**src/rtl/apb_master_bridge.sv**
```systemverilog
// apb_master_bridge: buffers valid/ready requests in a small FIFO and
// issues APB setup/access transfers, returning one response per transfer.
module apb_master_bridge #(
    parameter int AW      = 32,
    parameter int DW      = 32,
    parameter int DEPTH   = 4,
    parameter int TIMEOUT = 16
) (
    input  logic                       pclk,
    input  logic                       prst,
    input  logic                       req_valid,
    output logic                       req_ready,
    input  logic [AW-1:0]              req_addr,
    input  logic                       req_write,
    input  logic [DW-1:0]              req_wdata,
    output logic                       rsp_valid,
    input  logic                       rsp_ready,
    output logic [DW-1:0]              rsp_rdata,
    output logic                       rsp_write,
    output logic                       rsp_err,
    output logic [$clog2(DEPTH+1)-1:0] fifo_level,
    output logic [AW-1:0]              paddr,
    output logic                       pwrite,
    output logic [DW-1:0]              pwdata,
    output logic                       psel,
    output logic                       penable,
    input  logic [DW-1:0]              prdata,
    input  logic                       pready
);

    localparam int LW = $clog2(DEPTH+1);
    localparam int PW = $clog2(DEPTH);
    localparam int CW = $clog2(TIMEOUT+1);
    localparam logic [CW-1:0] TMAX = CW'(TIMEOUT-1);

    typedef enum logic [1:0] {IDLE, SETUP, ACCESS, RESP} state_t;

    state_t state_q, state_d;

    logic [AW-1:0] fa_q [DEPTH];
    logic          fw_q [DEPTH];
    logic [DW-1:0] fd_q [DEPTH];
    logic [PW-1:0] wr_ptr_q, rd_ptr_q;
    logic [LW-1:0] count_q;

    logic [AW-1:0] paddr_q;
    logic          pwrite_q;
    logic [DW-1:0] pwdata_q;
    logic [DW-1:0] rdata_q;
    logic          rwrite_q;
    logic          rerr_q;
    logic [CW-1:0] cnt_q;

    logic full, empty, push, pop, tmo, done;

    assign full      = (count_q == LW'(DEPTH));
    assign empty     = (count_q == '0);
    assign req_ready = !full && !prst;
    assign push      = req_valid && req_ready;
    assign tmo       = (cnt_q == TMAX);
    assign done      = (state_q == ACCESS) && (pready || tmo);

    // FIFO storage; entries need no reset because count_q guards them
    always_ff @(posedge pclk) begin
        if (push) begin
            fa_q[wr_ptr_q] <= req_addr;
            fw_q[wr_ptr_q] <= req_write;
            fd_q[wr_ptr_q] <= req_wdata;
        end
    end

    // FIFO pointers and occupancy; pointers wrap since DEPTH is 2^n
    always_ff @(posedge pclk) begin
        if (prst) begin
            wr_ptr_q <= '0;
            rd_ptr_q <= '0;
            count_q  <= '0;
        end else begin
            if (push) wr_ptr_q <= wr_ptr_q + PW'(1);
            if (pop)  rd_ptr_q <= rd_ptr_q + PW'(1);
            if (push && !pop)      count_q <= count_q + LW'(1);
            else if (!push && pop) count_q <= count_q - LW'(1);
        end
    end

    // FSM state register
    always_ff @(posedge pclk) begin
        if (prst) state_q <= IDLE;
        else      state_q <= state_d;
    end

    // FSM next-state logic
    always_comb begin
        state_d = state_q;
        unique case (state_q)
            IDLE:   if (!empty) state_d = SETUP;
            SETUP:  state_d = ACCESS;
            ACCESS: if (pready || tmo) state_d = RESP;
            RESP:   if (rsp_ready) state_d = empty ? IDLE : SETUP;
            default: state_d = IDLE;
        endcase
    end

    // FSM outputs; a pop always coincides with entry to SETUP
    always_comb begin
        psel      = 1'b0;
        penable   = 1'b0;
        rsp_valid = 1'b0;
        pop       = 1'b0;
        unique case (state_q)
            IDLE:   pop = !empty;
            SETUP:  psel = 1'b1;
            ACCESS: begin
                psel    = 1'b1;
                penable = 1'b1;
            end
            RESP: begin
                rsp_valid = 1'b1;
                pop       = rsp_ready && !empty;
            end
            default: ;
        endcase
    end

    // APB command, wait counter and response capture
    always_ff @(posedge pclk) begin
        if (prst) begin
            paddr_q  <= '0;
            pwrite_q <= 1'b0;
            pwdata_q <= '0;
            rdata_q  <= '0;
            rwrite_q <= 1'b0;
            rerr_q   <= 1'b0;
            cnt_q    <= '0;
        end else begin
            if (pop) begin
                paddr_q  <= fa_q[rd_ptr_q];
                pwrite_q <= fw_q[rd_ptr_q];
                pwdata_q <= fd_q[rd_ptr_q];
                cnt_q    <= '0;
            end else if (state_q == ACCESS) begin
                cnt_q <= cnt_q + CW'(1);
            end
            if (done) begin
                rdata_q  <= (pready && !pwrite_q) ? prdata : '0;
                rwrite_q <= pwrite_q;
                rerr_q   <= !pready;
            end
        end
    end

    assign paddr      = paddr_q;
    assign pwrite     = pwrite_q;
    assign pwdata     = pwdata_q;
    assign rsp_rdata  = rdata_q;
    assign rsp_write  = rwrite_q;
    assign rsp_err    = rerr_q;
    assign fifo_level = count_q;

endmodule
```
**config.mk**
```make
export PLATFORM = ihp-sg13g2
export DESIGN_NAME = apb_master_bridge
export DESIGN_NICKNAME = d
export VERILOG_FILES = /design/src/rtl/apb_master_bridge.sv
export SDC_FILE = /design/constraint.sdc
export NUM_CORES = 1
export LEC_CHECK = 0
export BUFFER_PORTS_ARGS = -buffer_cell sg13g2_buf_2
export CORE_MARGIN = 20
export CORE_UTILIZATION = 30
export DETAILED_ROUTE_END_ITERATION = 16
export HOLD_SLACK_MARGIN = 0.1
export SLEW_MARGIN = 15
export SYNTH_ARGS = -nofsm -noshare
export SYNTH_HDL_FRONTEND = slang
export SYNTH_SLANG_ARGS = --single-unit
```
**constraint.sdc**
```tcl
create_clock -name pclk -period 1.4 [get_ports pclk]
set_input_delay 0 -clock pclk [delete_from_list [all_inputs] [get_ports pclk]]
set_output_delay 0 -clock pclk [all_outputs]
set_load 0.02 [all_outputs]
```
==> flow_summary.toml, run 1 <==
[worst_setup_path]
cp-endpoint = "fw_q[2]$_DFFE_PP_"
path_delay_family = "buffers and inverters"
cp_max_fo = 8
r2r_cells = 7
critPathLaunch = "fifo_level[2]$_SDFFE_PP0P_"
worstSetupPathType = "reg -> reg"
required_ns = 1.57
arrival_ns = 1.49
reg2reg_from = "fifo_level[2]$_SDFFE_PP0P_"
cp.buffers_inverters = 3
slowest_stage = "dfrbpq_1"
ff2ff_setup_slack_ns = 0.08
cp.depth = 7
r2r-end = "fw_q[2]$_DFFE_PP_"
worstPathCellList = "nor2b_2, a21oi_2, nand4_1, buf_2, buf_4, buf_1, mux2_1"
cp-start-kind = "flip-flop"
endpoint_kind = "flip-flop"
crit_path_max_incr_delay_ns = 0.22

[sta]
setup_viol = 0
tightest_slew_ns = 0.279
finalSetupTns_ns = 0
fin_crit_ns = 1.32
hold_viol_final = 0
drv_slew = 0
post-route-period-util_pct = 94.4
drv_fanout = 0
setup_ws_ns = 0.0782
whs_ns = 0.158
fmax_mhz = 757
rsz0062_at_grt = "true"
relSlewSlack_pct = 88.9
clock-skew-final_ns = 0.00898

[die]
ioPinCount = 208
dieHeight_um = 361
die_w_um = 361
core_area_um2 = 102000
nWellTaps = 0
rows = 84
dieArea_um2 = 130000
initial_utilization_pct = 30.4

[yosys]
synth.largest_area_cell = "dfrbpq_1"
syn_inst = 1175
yosysSeqAreaShare_pct = 59.1
synth_cell_type_count = 35
synth_top_area_share_pct = 59.1
yosysWarnings = 1
ys_ff_latch = 373
synthFlopType = "dfrbpq_1"
postSynthAreaPerCell_um2 = 26.3
ys_top_cells_by_area = "dfrbpq_1 (59%), mux2_1 (17%), mux4_1 (8.0%), buf_16 (3.4%), nand2_1 (3.2%)"
synthesis.area_um2 = 30900

[hold_path]
hold_class = "in -> reg"
min-delay-start = "prst"
min_delay_path_depth = 4

[placed_design]
preCtsSetupSlack_ns = -0.0251
post-dp-hpwl_um = 45100
postPlaceCellArea_um2 = 35300
dp.cells = 1820
gp_congestion = 0.558
port_buffers = 207

[routing]
wl_um = 60000
vias = 10500
ant_nets = 0
drc = 0
viasPerCell = 5.32
firstDrtPassIters = 4
detail_route.wl_per_cell_um = 30.3
drtIter0Drc = 317

[pwr]
clkPwrFrac_pct = 28.5
power_leakage_nw = 4190
seq_power_share_pct = 57.3
sw_frac_of_total_pct = 18.2
p_int_mw = 26.4
p_per_area_nw_per_um2 = 815
switchingPower_mw = 5.86
power_mw = 32.2
ir_drop_v = 0.00957
comb_power_share_pct = 14.2

[grt]
antenna_found_initial = 0
grtUsageTotal_pct = 5.97
grt_pass1_vias = 12100
grt_pass1_wl_um = 90400
grt_start_max_net_pins = 9
grt_overflow = 0

[clock_tree]
insertion_delay_ns = 0.29
clkSlewWorstSetupHoldPaths_ns = 0.03
htree_levels = 3
clockBufferDepth = 3
numCtsBuffers = 56
cts_sinks = 373
root_buffer = "buf_16"
cts_tree = "done"

[finish]
final_cells = 1981
fin_nets = 2083
drive_above_1_share_pct = 17.2
diodes = 0
fin_util_pct = 38.9
area_growth_pct = 27.9
final_cell_area_um2 = 39600

[status]
status = "complete, no violations"

[job]
maxCapViolCount = 0
## cells by family after synthesis
logic type	Yosys count	synth area share (%)
other	1	0.0235
buffers and inverters	101	6.10
multiplexers	359	25.3
AO/OA/AOI/OAI	90	2.69
XOR/XNOR	8	0.375
AND/OR/NAND/NOR	243	6.48
flip-flops	373	59.1
## state kept, by name, indices dropped and copies added, names as in the netlist
register    cells
rsp_err         1
fifo_level      3
state_q         2
paddr          32
rsp_write       1
fd_q          128
cnt_q           5
rsp_rdata      32
fa_q          128
rd_ptr_q        2
pwrite          1
fw_q            4
pwdata         32
wr_ptr_q        2
## cells in the mapped netlist, types with 2 or more instances
cell type  count
dfrbpq_1     373
mux2_1       294
nand2_1      137
a21oi_1       73
mux4_1        65
nor2b_1       36
and2_1        34
buf_1         26
buf_16        23
buf_2         19
buf_4         17
o21ai_1       13
buf_8          8
nor3_1         8
inv_1          7
nor2_1         7
xnor2_1        6
nand4_1        5
and3_1         3
a21oi_2        2
nand3b_1       2
nor4_1         2
or2_1          2
xor2_1         2
## tightest hold or removal path, cell delays in order
cell	delay (ns)
buf_2	0.11
nor3_2	0.10
and2_1	0.09
mux2_1	0.10
## cell type report
cell class	instances	area [um^2]
fill	6038	62200
sequential	373	18300
multi-input combinational	700	10800
tie	373	2710
inverter	8	45.4
clock buffer	58	2610
timing repair buffer	469	5170
## placed cells by master, fill, tap and decap left out, types with 3 or more instances in the layout
master / count
xnor2_1: 6
a21oi_2: 3
buf_1: 95
tiehi: 373
dlygate4sd3_1: 100
dfrbpq_1: 373
buf_2: 239
nand2_1: 137
nor2b_1: 35
buf_16: 58
and3_1: 3
inv_1: 7
nand4_1: 5
and2_1: 34
mux4_1: 65
mux2_1: 294
nor3_1: 8
a21oi_1: 72
o21ai_1: 13
buf_8: 16
buf_4: 19
nor2_1: 7
## worst min path at each step
stage / end / slack [ns]
3_5_place_dp: fd_q[0][28]$_DFFE_PP_ / 0.22
5_1_grt: rsp_rdata[7]$_SDFFE_PP0P_ / 0.15
4_1_cts: rsp_rdata[2]$_SDFFE_PP0P_ / 0.10
2_1_floorplan: fa_q[1][22]$_DFFE_PP_ / 0.13
3_3_place_gp: fd_q[2][14]$_DFFE_PP_ / 0.22
6_report: rsp_rdata[2]$_SDFFE_PP0P_ / 0.16
## repair_timing
| item | CTS | global route |
|---|---|---|
| cloned | 0 | 0 |
| gates resized for setup | 1 | 12 |
| hold endpoints to repair | 295 | 0 |
| endpoints found under the setup margin | 20 | 163 |
| hold buffers | 100 | 0 |
| pin swaps | 1 | 4 |
| setup buffers | 0 | 3 |
## routing by layer
layer / vias up / track usage, % / routed length, um
Metal4: 0 / 0 / 226
Metal3: 47 / 11.3 / 30700
Metal2: 4713 / 12.6 / 29000
Metal5: - / 0 / 0
Metal1: 5777 / - / -
## power by group through the flow
stage | Sequential [mW] | Clock [mW] | Combinational, mW
after CTS | 18.5 | 9.34 | 4.60
after detailed placement | 18.6 | 0 | 4.38
after global placement | 18.5 | 0 | 4.33
after floorplan | 18.4 | 0 | 3.14
final | 18.5 | 9.20 | 4.57
after global routing | 18.6 | 9.71 | 4.97
No activity file was read; power rests on OpenSTA's default activity.
==> run 2, diff against run 1 <==
MAX_ROUTING_LAYER = Metal4   (was default)
==> flow_summary.toml, run 2 (synthesized netlist as in run 1, its figures left out) <==
[clock_tree]
clkSlewWorstSetupHoldPaths_ns = 0.03
clockBufferDepth = 3
cts_tree = "done"
insertion_delay_ns = 0.29
cts_sinks = 373
root_buffer = "buf_16"
htree_levels = 3
numCtsBuffers = 56

[pwr]
clkPwrFrac_pct = 28.6
comb_power_share_pct = 14.2
ir_drop_v = 0.00961
p_int_mw = 26.4
p_per_area_nw_per_um2 = 815
sw_frac_of_total_pct = 18.2
power_mw = 32.2
switchingPower_mw = 5.87
seq_power_share_pct = 57.3
power_leakage_nw = 4190

[routing]
metal2Wirelength_um = 29200
drtIter0Drc = 318
ant_nets = 0
vias = 10500
wl_metal4_um = 186
wl_metal3_um = 30700
wl_um = 60000
drc = 0
viasPerCell = 5.31
firstDrtPassIters = 4
detail_route.wl_per_cell_um = 30.3

[worst_setup_path]
slowest_stage = "dfrbpq_1"
required_ns = 1.56
endpoint_kind = "flip-flop"
cp_max_fo = 8
worstPathCellList = "nor2b_2, a21oi_2, nand4_1, buf_2, buf_4, buf_1, mux2_1"
arrival_ns = 1.50
crit_path_max_incr_delay_ns = 0.22
cp-start-kind = "flip-flop"
path_delay_family = "buffers and inverters"
worstSetupPathType = "reg -> reg"
cp.buffers_inverters = 3

[hold_path]
hold_class = "in -> reg"

[die]
dieHeight_um = 361
rows = 84
dieArea_um2 = 130000
ioPinCount = 208
core_area_um2 = 102000
die_w_um = 361
nWellTaps = 0
initial_utilization_pct = 30.4

[placed_design]
postPlaceCellArea_um2 = 35300
post-dp-hpwl_um = 45100
port_buffers = 207
gp_congestion = 0.681

[sta]
post-route-period-util_pct = 95.6
tightest_slew_ns = 0.279
clock-skew-final_ns = 0.00803
fin_crit_ns = 1.34
relSlewSlack_pct = 88.9
finalSetupTns_ns = 0
drv_fanout = 0
drv_slew = 0
setup_viol = 0
rsz0062_at_grt = "true"
fmax_mhz = 747
hold_viol_final = 0

[finish]
drive_above_1_share_pct = 17.2
final_cell_mix = "dfrbpq_1 (373), tiehi (373), mux2_1 (294)"
top_regs = "fa_q x128, fd_q x128"
fill_cells = 6038
fin_nets = 2083
final_cell_area_um2 = 39600
area_growth_pct = 27.9
diodes = 0

[job]
maxCapViolCount = 0

[status]
status = "complete, no violations"

[grt]
grt_pass1_vias = 12200
grt_overflow = 0
antenna_found_initial = 0
grt_pass1_wl_um = 90900
grt_start_max_net_pins = 9
grtUsageTotal_pct = 8.25
==> run 2: tightest hold or removal path, cell delays in order <==
cell and delay [ns]:
buf_2 0.11, nor3_2 0.10, and2_1 0.09, mux2_1 0.10
==> run 2: cell type report <==
type	count	area, um^2	share of cell area [%]
Multi-Input combinational cell	700	10800	27.2
Clock buffer	58	2610	6.59
Inverter	8	45.4	0.115
Timing Repair Buffer	469	5170	13.1
Sequential cell	373	18300	46.2
Tie cell	373	2710	6.84
==> run 2: power by group through the flow <==
stage	clock network, mW	registers [mW]	logic [mW]
after global placement	0	18.5	4.33
after CTS	9.34	18.5	4.60
after detailed placement	0	18.6	4.38
after floorplan	0	18.4	3.14
after global routing	9.71	18.6	4.97
final	9.21	18.5	4.57
==> run 2: timing repair <==
| item | 4_1_cts | 5_1_grt |
|---|---|---|
| hold endpoints to repair | 295 | 0 |
| setup endpoints to repair | 20 | 163 |
| hold buffers | 100 | 0 |
| gates resized for setup | 1 | 12 |
| pin swaps | 1 | 4 |
| setup buffers | 0 | 3 |
==> run 2: path summary, 6_finish.rpt <==
path | slack, ns | start | endpoint | cells after the start
worst max register to register | 0.06 | fifo_level[2]$_SDFFE_PP0P_ | fw_q[2]$_DFFE_PP_ | 7
worst min register to register | 0.30 | pwdata[23]$_SDFFE_PP0P_ | pwdata[23]$_SDFFE_PP0P_ | 2
worst min-delay path | 0.16 | prst | rsp_rdata[2]$_SDFFE_PP0P_ | 4
worst max-delay path | 0.06 | fifo_level[2]$_SDFFE_PP0P_ | fw_q[2]$_DFFE_PP_ | 7
==> run 2: metal layers <==
layer | part of all wire (%) | global-route usage [%] | vias to the layer above
Metal1 | - | - | 5775
Metal2 | 49 | 12.7 | 4720
Metal3 | 51 | 11.3 | 32
Metal4 | 0.31 | 0 | 0
Metal5 | 0 | - | -
==> run 2: through the flow <==
| step | hold WS (ns) | worst slack (ns) | utilization [%] | instances |
|---|---|---|---|---|
| 2_1_floorplan | 0.131 | 0.187 | - | 1547 |
| 3_3_place_gp | 0.218 | 0.0176 | 34.6 | 1820 |
| 3_5_place_dp | 0.219 | -0.0251 | 34.6 | 1820 |
| 4_1_cts | 0.105 | 0.0130 | 38.8 | 1978 |
| 5_1_grt | 0.148 | -0.0198 | 38.9 | 1981 |
| 6_report | 0.160 | 0.0609 | 38.9 | 1981 |
